<file path="src/rtl/huffman_stream_ctrl_pkg.sv">
// Shared types and constants for the byte-stream front end of the bit-serial Huffman decoder.
package huffman_stream_ctrl_pkg;

  localparam int unsigned MAX_CODE_LEN = 4;
  localparam int unsigned SYM_W        = 3;

  typedef enum logic [1:0] {PAUSE, REPLAY, RUN, DRAIN} ctrl_state_t;

  // True when the prefix held so far (cnt bits, newest bit 'last') plus bit b is a full code.
  function automatic logic code_done(input logic [1:0] cnt, input logic last, input logic b);
    case (cnt)
      2'd0:    code_done = !b;
      2'd1:    code_done = 1'b0;
      2'd2:    code_done = last ? !b : 1'b1;
      default: code_done = 1'b1;
    endcase
  endfunction

endpackage

</file>
<file path="src/rtl/huffman_decoder.sv">
// Bit-serial Moore Huffman decoder: one code bit per clock, y shows the symbol in leaf states.
module huffman_decoder
  import huffman_stream_ctrl_pkg::*;
(
  input  logic             clk,
  input  logic             reset,
  input  logic             x,
  output logic [SYM_W-1:0] y
);

  typedef enum logic [3:0] {S00, N1, N10, N11, N111, L1, L2, L3, L4, L5, L6} dec_state_t;

  dec_state_t state;

  always_ff @(posedge clk) begin
    if (reset) begin
      state <= S00;
    end else begin
      case (state)
        N1:      state <= x ? N11  : N10;
        N10:     state <= x ? L2   : L3;
        N11:     state <= x ? N111 : L4;
        N111:    state <= x ? L5   : L6;
        default: state <= x ? N1   : L1;  // root and every leaf restart the tree
      endcase
    end
  end

  always_comb begin
    y = '0;
    case (state)
      L1:      y = 3'd1;
      L2:      y = 3'd2;
      L3:      y = 3'd3;
      L4:      y = 3'd4;
      L5:      y = 3'd5;
      L6:      y = 3'd6;
      default: y = '0;
    endcase
  end

endmodule

</file>
<file path="src/rtl/huffman_stream_ctrl.sv">
// Serialises bytes MSB-first into huffman_decoder and buffers decoded symbols in a small FIFO.
module huffman_stream_ctrl
  import huffman_stream_ctrl_pkg::*;
#(
  parameter int unsigned FIFO_DEPTH = 4
) (
  input  logic             clk,
  input  logic             reset,
  input  logic [7:0]       in_data,
  input  logic             in_valid,
  output logic             in_ready,
  output logic [SYM_W-1:0] sym,
  output logic             sym_valid,
  input  logic             sym_ready,
  output logic             busy
);

  localparam int unsigned PTR_W = $clog2(FIFO_DEPTH);
  localparam int unsigned CNT_W = $clog2(FIFO_DEPTH + 1);

  ctrl_state_t             state;
  logic                    pause_q;
  logic [7:0]              sr;
  logic [3:0]              bit_cnt;
  logic [MAX_CODE_LEN-2:0] rep_bits;
  logic [1:0]              rep_cnt;
  logic [1:0]              rp_cnt;
  logic [SYM_W-1:0]        mem [FIFO_DEPTH];
  logic [PTR_W-1:0]        wr_ptr, rd_ptr;
  logic [CNT_W-1:0]        fifo_count;

  logic             dec_x, dec_reset;
  logic [SYM_W-1:0] dec_y;
  logic             leaf, feed_sr, push, pop, accept, can_feed, keep_run, leaf_next;
  logic [3:0]       bit_cnt_nx;
  logic [1:0]       eff_cnt;

  huffman_decoder u_dec (
    .clk   (clk),
    .reset (dec_reset),
    .x     (dec_x),
    .y     (dec_y)
  );

  assign dec_reset = reset | pause_q;
  assign leaf      = (dec_y != '0);
  assign feed_sr   = (state == RUN);
  assign push      = leaf && !dec_reset;
  assign sym_valid = (fifo_count != '0);
  assign pop       = sym_valid && sym_ready;
  assign sym       = sym_valid ? mem[rd_ptr] : '0;
  assign busy      = (bit_cnt != '0) || (rep_cnt != '0) || sym_valid;

  assign in_ready   = (bit_cnt == 4'd0) || ((bit_cnt == 4'd1) && feed_sr);
  assign accept     = in_valid && in_ready;
  assign bit_cnt_nx = accept ? 4'd8 : (bit_cnt - {3'b000, feed_sr});

  // Pops are deliberately ignored so a symbol in flight always has a free slot.
  assign can_feed = (bit_cnt != 4'd0) &&
                    (32'(fifo_count) + 32'(leaf) + 32'd1 <= FIFO_DEPTH);

  // The tracker mirrors the decoder's tree position, so it predicts next cycle's leaf exactly.
  assign eff_cnt   = leaf ? 2'd0 : rep_cnt;
  assign leaf_next = code_done(eff_cnt, rep_bits[0], sr[7]);
  assign keep_run  = (bit_cnt_nx != 4'd0) &&
                     (32'(fifo_count) + 32'(push) + 32'(leaf_next) + 32'd1 <= FIFO_DEPTH);

  always_comb begin
    dec_x = 1'b0;
    case (state)
      RUN:     dec_x = sr[7];
      REPLAY:  dec_x = rep_bits[rp_cnt - 2'd1];
      default: dec_x = 1'b0;
    endcase
  end

  always_ff @(posedge clk) begin
    if (reset) begin
      state      <= PAUSE;
      pause_q    <= 1'b1;
      sr         <= '0;
      bit_cnt    <= '0;
      rep_bits   <= '0;
      rep_cnt    <= '0;
      rp_cnt     <= '0;
      wr_ptr     <= '0;
      rd_ptr     <= '0;
      fifo_count <= '0;
    end else begin
      if (accept)       sr <= in_data;
      else if (feed_sr) sr <= {sr[6:0], 1'b0};
      bit_cnt <= bit_cnt_nx;

      if (push) begin
        mem[wr_ptr] <= dec_y;
        wr_ptr      <= wr_ptr + PTR_W'(1);
      end
      if (pop) rd_ptr <= rd_ptr + PTR_W'(1);
      fifo_count <= fifo_count + CNT_W'(push) - CNT_W'(pop);

      case (state)
        PAUSE: begin
          if (can_feed) begin
            pause_q <= 1'b0;
            if (rep_cnt != 2'd0) begin
              state  <= REPLAY;
              rp_cnt <= rep_cnt;
            end else begin
              state <= RUN;
            end
          end
        end
        REPLAY: begin
          rp_cnt <= rp_cnt - 2'd1;
          if (rp_cnt == 2'd1) state <= RUN;
        end
        RUN: begin
          if (leaf) begin
            rep_bits <= {{(MAX_CODE_LEN-2){1'b0}}, sr[7]};
            rep_cnt  <= 2'd1;
          end else begin
            rep_bits <= {rep_bits[MAX_CODE_LEN-3:0], sr[7]};
            rep_cnt  <= (rep_cnt == 2'd3) ? 2'd3 : rep_cnt + 2'd1;
          end
          if (!keep_run) state <= DRAIN;
        end
        default: begin
          if (leaf) begin
            rep_bits <= '0;
            rep_cnt  <= '0;
          end
          state   <= PAUSE;
          pause_q <= 1'b1;
        end
      endcase
    end
  end

endmodule

</file>
<file path="config.mk">
export PLATFORM = ihp-sg13g2
export DESIGN_NAME = huffman_stream_ctrl
export DESIGN_NICKNAME = d
export VERILOG_FILES = /design/src/rtl/huffman_stream_ctrl_pkg.sv /design/src/rtl/huffman_decoder.sv /design/src/rtl/huffman_stream_ctrl.sv
export SDC_FILE = /design/constraint.sdc
export NUM_CORES = 1
export LEC_CHECK = 0
export BUFFER_PORTS_ARGS = -buffer_cell sg13g2_buf_2
export CORE_MARGIN = 22
export CORE_UTILIZATION = 64
export CTS_BUF_LIST = sg13g2_buf_8 sg13g2_buf_16
export DETAILED_ROUTE_END_ITERATION = 8
export GPL_ROUTABILITY_DRIVEN = 0
export PLACE_DENSITY = 0.84
export SLEW_MARGIN = 20
export SYNTH_ARGS = -nofsm -noshare
export SYNTH_HDL_FRONTEND = slang
export SYNTH_SLANG_ARGS = --single-unit
</file>
<file path="constraint.sdc">
create_clock -name clk -period 1.7 [get_ports clk]
set_input_delay 0.34 -clock clk [delete_from_list [all_inputs] [get_ports clk]]
set_output_delay 0.34 -clock clk [all_outputs]
set_load 0.02 [all_outputs]
</file>
==> impl_metrics.ini, run 1 <==
[routing]
vias = 2003
wl_metal3_um = 3135
dr_wl_metal4_um = 355
routed_wl_um = 7385
avgViaCountPerCell = 5.840
wl_per_cell_um = 21.53
antenna_left = 0
drtIter0Drc = 177
drc = 0
wl_metal2_um = 3893
first_pass_iters = 4

[timing]
fmax_ghz = 0.7091
setup_slack_ns = 0.2898
rsz0062_at_grt = no
finClkSkew_ns = 0.005372
fin_crit_ns = 1.410
fin_setup_tns_ns = 0
holdWs_ns = 0.3151
slew_headroom_pct = 87.09
slew_viol_final = 0
tightestPinTransition_ns = 0.3238
setup_violations = 0
finalHoldViolCount = 0
drv_fanout = 0
fin_crit_sh_pct = 82.95

[floorplanning]
die_x_um = 128.5
core_um2 = 6985
io_pins = 18
num_rows = 22
start_util_pct = 65.38
tap_cells = 0
fp.dieH_um = 128.5
die-area_um2 = 16510

[global_routing]
use_metal3_pct = 9.947
overflow = 0
grt-busiest-layer = Metal2
first_global_vias = 2020
antenna_found_initial = 0
grt_use_total_pct = 6.671
grt_max_degree = 9
grt_pass1_wl_um = 12230
gr-usage-metal2_pct = 17.61
gr-usage-metal4_pct = 0.1472

[setup_path]
crit_family = simple AND/OR/NAND/NOR gates
critical_path.max_fanout = 6
end_kind = flop
cp.arrival_ns = 1.46
cp_cell_sequence = nor2b_1 > a22oi_1 > nor2_1 > nand2_1 > nor2_1 > mux2_1
critical-path-max-stage-delay_ns = 0.23
worstPathRequired_ns = 1.75
cp_slowest_cell = dfrbpq_1
r2r_start = u_dec.state[2]$_SDFF_PP0_
path_buf_inv = 0
setup.worst_path.start = u_dec.state[2]$_SDFF_PP0_
worst-setup-path-type = flop to flop
cp_common_cell = nor2_1
startpoint_type = flop

[placement]
dp_slack_ns = 0.3054
dp_hpwl_um = 5819
io_buffers = 17
dp_cells = 333

[finish]
final_net_count = 356
n_antenna_cell = 0
layoutNonFillerInstCount = 343
area_growth_pct = 14.94
final_layout_size_suffix_gt1_share_pct = 9.621
mostFrequentLayoutCells = dfrbpq_1, tiehi, nor2_1

[clocking]
cts_setup_buffers = 0
insertion_delay_ns = 0.17
clk_transition_reported_paths_ns = 0.03
postCtsHoldBufs = 0
cts_resized = 0
htree_levels = 3
clockBufferDepth = 2
cts_tree = built
cts.sinks = 47
numCtsBuffers = 9
ctsRootBufferMaster = buf_8

[synthesis]
yosysWarnings = 1
yosysTopAreaCell = dfrbpq_1
seq_area_frac_synth_pct = 50.42
yosys.area.top_type_share_pct = 50.42
synth_cell_types = 32
synthTopCellsByArea = dfrbpq_1, mux2_1, nor2_1, nor3_1, nand2_1
syn_area_per_cell_um2 = 16.98
synth_area_um2 = 4567
synth_seq_cells = 47
syn_inst = 269

[pwr]
sw_frac_of_total_pct = 25.65
intPower_mw = 2.467
seqPwrFrac_pct = 56.6
switchingPower_uw = 851.2
power_leakage_nw = 133.9
irDropWorstVdd_mv = 7.869
p_per_area_nw_per_um2 = 632.2
p_comb_share_pct = 23.5
pwr-share-clk_pct = 19.9

[job]
cap_violations = 0

[hold_path]
min-delay-start = sr[0]$_SDFFE_PP0P_
hp-class = flop to flop

[status]
status = finished clean
[power groups by stage]
stage	logic (mW)	clock network [mW]	registers, mW
2_1_floorplan	0.615	0	1.85
3_3_place_gp	0.749	0	1.88
3_5_place_dp	0.767	0	1.89
4_1_cts	0.772	0.671	1.88
5_1_grt	0.877	0.706	1.90
6_report	0.780	0.660	1.88
[tightest hold or removal path, delay by kind of cell, from the launching register on]
| family | cells | cell delay (ns) |
|---|---|---|
| flip-flops | 1 | 0.18 |
| AO/OA/AOI/OAI | 1 | 0.06 |
| AND/OR/NAND/NOR | 1 | 0.04 |
[final cells by class]
| class | count | area [um^2] |
|---|---|---|
| clock buffers | 9 | 212.3 |
| clock inverters | 1 | 5.443 |
| fillers | 316 | 1736 |
| inverters | 12 | 68.95 |
| multi-input cells | 199 | 2085 |
| flip-flops and latches | 47 | 2302 |
| tie cells | 47 | 341.1 |
| repair buffers | 28 | 234.1 |
[path summary, 6_finish.rpt]
kind                          to  cells past startpoint  slack (ns)
max reg2reg  mem[1][1]$_DFFE_PP_                      6        0.29
max          mem[1][1]$_DFFE_PP_                      6        0.29
min reg2reg   sr[0]$_SDFFE_PP0P_                      2        0.32
min           sr[0]$_SDFFE_PP0P_                      2        0.32
[synthesized netlist by cell type, drive strengths merged]
library cell	instances
o21ai	18
a21oi	19
a22oi	4
dfrbpq	47
nor4	2
nor2	29
mux2	15
nand3b	1
and2	14
xnor2	5
a221oi	10
buf	10
mux4	3
inv	12
nor3	19
nand2	24
a21o	2
tiehi	1
or3	4
nand3	8
or2	3
nor2b	9
nand2b	7
xor2	3
[kinds of logic after synthesis]
logic type	Yosys count	share of synthesized area, %
flip-flops	47	50.42
multiplexers	18	8.463
AND/OR/NAND/NOR	120	22.49
buffers and inverters	22	3.774
other	1	0.1589
AO/OA/AOI/OAI	53	12.15
XOR/XNOR	8	2.543
[sequential cells by signal (all words and copies together) (netlist names), named ones only]
register	count
bit_cnt	4
fifo_count	3
mem	12
pause_q	1
rd_ptr	2
rep_bits	3
rep_cnt	2
rp_cnt	2
sr	8
state	2
u_dec.state	4
wr_ptr	2
[metal layers]
layer / vias up / share of wire [%]
Metal1: 1078 / -
Metal2: 850 / 53
Metal3: 75 / 42
Metal4: 0 / 4.8
Metal5: - / 0
[stage by stage]
step / util, % / instance area, um^2 / power (mW)
6_report: 75.14 / 5249 / 3.318
4_1_cts: 75.14 / 5249 / 3.321
2_1_floorplan: - / 4901 / 2.463
3_3_place_gp: 72.03 / 5031 / 2.630
5_1_grt: 75.14 / 5249 / 3.483
3_5_place_dp: 72.03 / 5031 / 2.659
No activity file was read; power rests on OpenSTA's default activity.
==> run 2: changes to the inputs <==
--- a/config.mk
+++ b/config.mk
@@ -5,13 +5,14 @@
 export SDC_FILE = /design/constraint.sdc
 export NUM_CORES = 1
 export LEC_CHECK = 0
+export ABC_AREA = 1
 export BUFFER_PORTS_ARGS = -buffer_cell sg13g2_buf_2
 export CORE_MARGIN = 22
-export CORE_UTILIZATION = 64
+export CORE_UTILIZATION = 60
 export CTS_BUF_LIST = sg13g2_buf_8 sg13g2_buf_16
 export DETAILED_ROUTE_END_ITERATION = 8
 export GPL_ROUTABILITY_DRIVEN = 0
-export PLACE_DENSITY = 0.84
+export PLACE_DENSITY = 0.79
 export SLEW_MARGIN = 20
 export SYNTH_ARGS = -nofsm -noshare
 export SYNTH_HDL_FRONTEND = slang
==> constraint.sdc (replaced) <==
create_clock -name clk -period 1.3 [get_ports clk]
set_input_delay 0.26 -clock clk [delete_from_list [all_inputs] [get_ports clk]]
set_output_delay 0.26 -clock clk [all_outputs]
set_load 0.02 [all_outputs]
==> impl_metrics.ini, run 2 <==
[timing]
fin_setup_tns_ns = 0
slew_viol_final = 0
finalHoldViolCount = 0
drv_fanout = 0
holdWs_ns = 0.2872
fin_crit_sh_pct = 95.47
finClkSkew_ns = 0.003341
setup_violations = 0
fin_crit_ns = 1.241
setup_slack_ns = 0.05886
slew_headroom_pct = 91.77
tightestPinTransition_ns = 0.2064
fmax_ghz = 0.8057
rsz0062_at_grt = yes

[floorplanning]
tap_cells = 0
die-area_um2 = 17270
die_x_um = 131.4
num_rows = 22
start_util_pct = 63.44
io_pins = 18
core_um2 = 7225
fp.dieH_um = 131.4

[synthesis]
seq_area_frac_synth_pct = 50.24
synth_area_um2 = 4583
synth_seq_cells = 47
yosys.area.top_type_share_pct = 50.24
syn_inst = 314
synthTopCellsByCount = dfrbpq_1, nor2_1, nand2_1
synth_cell_types = 27
syn_area_per_cell_um2 = 14.60
yosysMostFrequentCell = dfrbpq_1
synth_top_flop_cell = dfrbpq_1
yosysTopAreaCell = dfrbpq_1
yosysWarnings = 1
synthTopCellsByArea = dfrbpq_1, a21oi_1, nor2_1, nand2_1, inv_1

[placement]
io_buffers = 17
dp_hpwl_um = 5893
place_area_um2 = 5124
dp_cells = 387
dp_slack_ns = 0.001658

[job]
cap_violations = 0

[routing]
wl_metal3_um = 2887
drtIter0Drc = 146
dr_wl_metal4_um = 475
wl_per_cell_um = 19.09
drc = 0
avgViaCountPerCell = 5.586
routed_wl_um = 7847
first_pass_iters = 4
vias = 2296
top_layer = Metal5
antenna_left = 0
wl_metal2_um = 4450

[hold_path]
min-delay-start = in_data[0]
hp-class = input port to flop

[setup_path]
r2r_end = state[0]$_SDFFE_PP0P_
r2r_start = state[0]$_SDFFE_PP0P_
regToRegSetupSlack_ns = 0.06
worstPathRequired_ns = 1.33
worst-setup-path-type = flop to flop
rr_worst_depth = 11
setup.worst_path.start = state[0]$_SDFFE_PP0P_
end_kind = flop
startpoint_type = flop
endpoint = state[0]$_SDFFE_PP0P_
cp.arrival_ns = 1.27
critical_path.max_fanout = 5

[pwr]
power_mw = 4.691
p_comb_share_pct = 29.2
seqPwrFrac_pct = 52.6
intPower_mw = 3.347
p_per_area_nw_per_um2 = 850.2
sw_frac_of_total_pct = 28.66
pwr-share-clk_pct = 18.2
switchingPower_mw = 1.344
irDropWorstVdd_mv = 10.01
power_leakage_nw = 133.2

[finish]
largest-register = mem
layout_commonest_cell = tiehi
final_area_um2 = 5518
area_growth_pct = 20.39
n_antenna_cell = 0
final_util_pct = 76.37
mostFrequentLayoutCells = tiehi, dfrbpq_1, a21oi_1
largestRegisters = mem (12), sr (8)
layoutNonFillerInstCount = 411
final_layout_size_suffix_gt1_share_pct = 15.82
final_net_count = 424
largest_reg_flops = 12
fillCellCount = 331

[clocking]
clk_transition_reported_paths_ns = 0.03
cts.sinks = 47
htree_levels = 3
ctsRootBufferMaster = buf_8
insertion_delay_ns = 0.17
cts_tree = built
clockBufferDepth = 2
numCtsBuffers = 9

[global_routing]
grt_use_total_pct = 6.383
grt_pass1_wl_um = 12610
first_global_vias = 2160
overflow = 0
antenna_found_initial = 0
grt_max_degree = 9

[status]
status = finished clean
run 2: cell count changes in the layout (fill, tap and decap cells not counted), moves of 6 or more:
cell	delta
nor3_1	-9
nand2_2	+8
nand2_1	+13
nor2_1	+7
and2_1	-13
nor2_2	+12
nor2b_1	+6
a21oi_1	+19
nand3_1	+7
inv_1	+23
mux2_1	-13
buf_1	+16
run 2: timing repair:
item | CTS | global route
setup endpoints to repair | 2 | 16
resized for setup | 5 | 17
pin swaps | 1 | 10
setup buffers | 1 | 13
hold buffers | 0 | 0
run 2: layout make-up:
class	count	area (um^2)	share of cell area [%]
Timing Repair Buffer	48	386.5	7.004
Sequential cell	47	2310	41.86
Inverter	38	215.9	3.913
Clock inverter	1	5.443	0.09865
Multi-Input combinational cell	221	2047	37.09
Tie cell	47	341.1	6.182
Clock buffer	9	212.3	3.847
run 2: cell families (layout without fill, tap and decap cells):
family | after synthesis | in the layout | synth area share [%]
AO/OA/AOI/OAI | 69 | 69 | 14.80
XOR/XNOR | 5 | 5 | 1.584
buffers and inverters | 45 | 96 | 6.216
flip-flops | 47 | 47 | 50.24
multiplexers | 2 | 2 | 0.7918
other | 1 | 47 | 0.1584
AND/OR/NAND/NOR | 145 | 145 | 26.21
run 2: how the worst min path moves through the flow:
stage                               end  cells past startpoint
global placement    mem[1][2]$_DFFE_PP_                      2
detailed placement  mem[0][0]$_DFFE_PP_                      2
finish               sr[0]$_SDFFE_PP0P_                      3
CTS                  sr[0]$_SDFFE_PP0P_                      3
global route         sr[0]$_SDFFE_PP0P_                      3
floorplan           mem[0][0]$_DFFE_PP_                      2
run 2: metal layers:
metal / GRT usage [%] / vias to the layer above
Metal3: 8.530 / 81
Metal2: 18.23 / 1000
Metal5: 0 / -
Metal4: 0 / 3
Metal1: - / 1212
run 2: critical path: stages (launching register included):
cell and delay, ns:
dfrbpq_1 0.20, inv_2 0.07, nand2_2 0.09, buf_1 0.10, buf_2 0.09, nor2_1 0.08
o21ai_1 0.08, nor2_2 0.10, nand2_2 0.07, nand3_1 0.05, nand2_1 0.08, nor2b_1 0.10
run 2: power groups by stage:
stage	Clock (mW)	Combinational, mW	Sequential (mW)
after detailed placement	0	1.25	2.47
after floorplan	0	0.947	2.42
after CTS	0.867	1.30	2.45
final	0.852	1.37	2.47
after global routing	0.917	1.54	2.49
after global placement	0	1.23	2.46
==> run 3: changes to the inputs <==
--- a/config.mk
+++ b/config.mk
@@ -9,7 +9,6 @@
 export BUFFER_PORTS_ARGS = -buffer_cell sg13g2_buf_2
 export CORE_MARGIN = 22
 export CORE_UTILIZATION = 60
-export CTS_BUF_LIST = sg13g2_buf_8 sg13g2_buf_16
 export DETAILED_ROUTE_END_ITERATION = 8
 export GPL_ROUTABILITY_DRIVEN = 0
 export PLACE_DENSITY = 0.79
==> impl_metrics.ini, run 3 (same netlist as run 2, synthesis figures left out) <==
[clocking]
clockBufferDepth = 2
cts.sinks = 47
ctsRootBufferMaster = buf_4
htree_levels = 3
postCtsHoldBufs = 0
numCtsBuffers = 9
insertion_delay_ns = 0.23
cts_tree = built
clk_transition_reported_paths_ns = 0.05

[finish]
area_growth_pct = 18.69
fillCellCount = 330
mostFrequentLayoutCells = tiehi, dfrbpq_1, nor2_1
largest_reg_flops = 12
largestRegisters = mem (12), sr (8)
final_layout_size_suffix_gt1_share_pct = 15.57
final_area_um2 = 5440
largest-register = mem
layout_commonest_cell = tiehi
n_antenna_cell = 0
final_net_count = 424

[routing]
wl_per_cell_um = 18.59
dr_wl_metal4_um = 267
antenna_left = 0
drc = 0
avgViaCountPerCell = 5.421
vias = 2228
wl_metal2_um = 4428
wl_metal3_um = 2944
drtIter0Drc = 129
routed_wl_um = 7640
top_layer = Metal4
first_pass_iters = 4

[floorplanning]
start_util_pct = 63.44
core_um2 = 7225
die_x_um = 131.4
num_rows = 22
fp.dieH_um = 131.4
io_pins = 18
tap_cells = 0
die-area_um2 = 17270

[setup_path]
end_kind = primary output
worst-setup-path-type = flop to primary output
critical_path.max_fanout = 3
startpoint_type = flop
cp_cell_sequence = nor3_2 > inv_2 > nor2_2 > nand3_1 > buf_2
cp.arrival_ns = 0.97
critical-path-max-stage-delay_ns = 0.20
cp_slowest_cell = dfrbpq_1
worstPathRequired_ns = 1.04

[pwr]
power_leakage_nw = 136.4
p_per_area_nw_per_um2 = 811.7
irDropWorstVdd_mv = 9.329

[timing]
setup_slack_ns = 0.06843
finalHoldViolCount = 0
slew_headroom_pct = 91.87
slew_viol_final = 0
fin_crit_ns = 1.232
finClkSkew_ns = 0.007213
tightestPinTransition_ns = 0.2039
setup_violations = 0
drv_fanout = 0
rsz0062_at_grt = yes
holdWs_ns = 0.2251
fin_setup_tns_ns = 0
fin_crit_sh_pct = 94.74
fmax_ghz = 0.8120

[placement]
dp_hpwl_um = 5893
io_buffers = 17
place_area_um2 = 5124
dp_slack_ns = 0.001658

[job]
cap_violations = 0

[hold_path]
hp-class = input port to flop

[global_routing]
grt_use_total_pct = 6.209
overflow = 0
grt_max_degree = 9
first_global_vias = 2145
antenna_found_initial = 0
grt_pass1_wl_um = 12350

[status]
status = finished clean
run 3: final timing paths:
kind              cells past startpoint                       end                 startpoint  slack [ns]
setup / recovery                      5                      busy      bit_cnt[3]$_SDFF_PP0_        0.07
hold / removal                        3        sr[0]$_SDFFE_PP0P_                 in_data[0]        0.23
setup reg to reg                     11  fifo_count[2]$_SDFF_PP0_  u_dec.state[3]$_SDFF_PP0_        0.09
hold reg to reg                       2       mem[1][1]$_DFFE_PP_        mem[1][1]$_DFFE_PP_        0.30
run 3: timing repair:
item | CTS | global route
pin swaps | 0 | 8
resized for setup | 4 | 16
hold endpoints to repair | 0 | 0
setup buffers | 1 | 13
setup endpoints to repair | 2 | 23
run 3: cell type report:
type                       count  area (um^2)  area share, %
timing repair buffer          48        406.4          7.472
inverter                      38        215.9          3.969
clock buffer                   9        130.6          2.402
tie                           47        341.1          6.271
clock inverter                 1        5.443         0.1001
multi-input combinational    221         2029          37.29
sequential                    47         2312          42.50
run 3: worst max-delay path, delay by kind of cell (launching register included):
kind | cells | cell delay (ns)
simple gates | 3 | 0.36
flops | 1 | 0.20
buf+inv | 2 | 0.19
run 3: report_power, final:
part / internal, mW / switching [mW]
clock: 0.257 / 0.308
sequential: 2.31 / 0.148
combinational: 0.564 / 0.830
run 3: per-layer routing:
layer   vias to the layer above  track usage, %
Metal5                        -               0
Metal3                       56           8.550
Metal4                        0               0
Metal2                      957           17.40
Metal1                     1215               -
run 3: metrics by stage:
step	utilization, %	instances	power [mW]
after CTS	73.36	398	4.345
after floorplan	-	360	3.370
final	75.29	411	4.416
after global routing	75.29	411	4.663
after global placement	70.92	387	3.691
after detailed placement	70.92	387	3.721
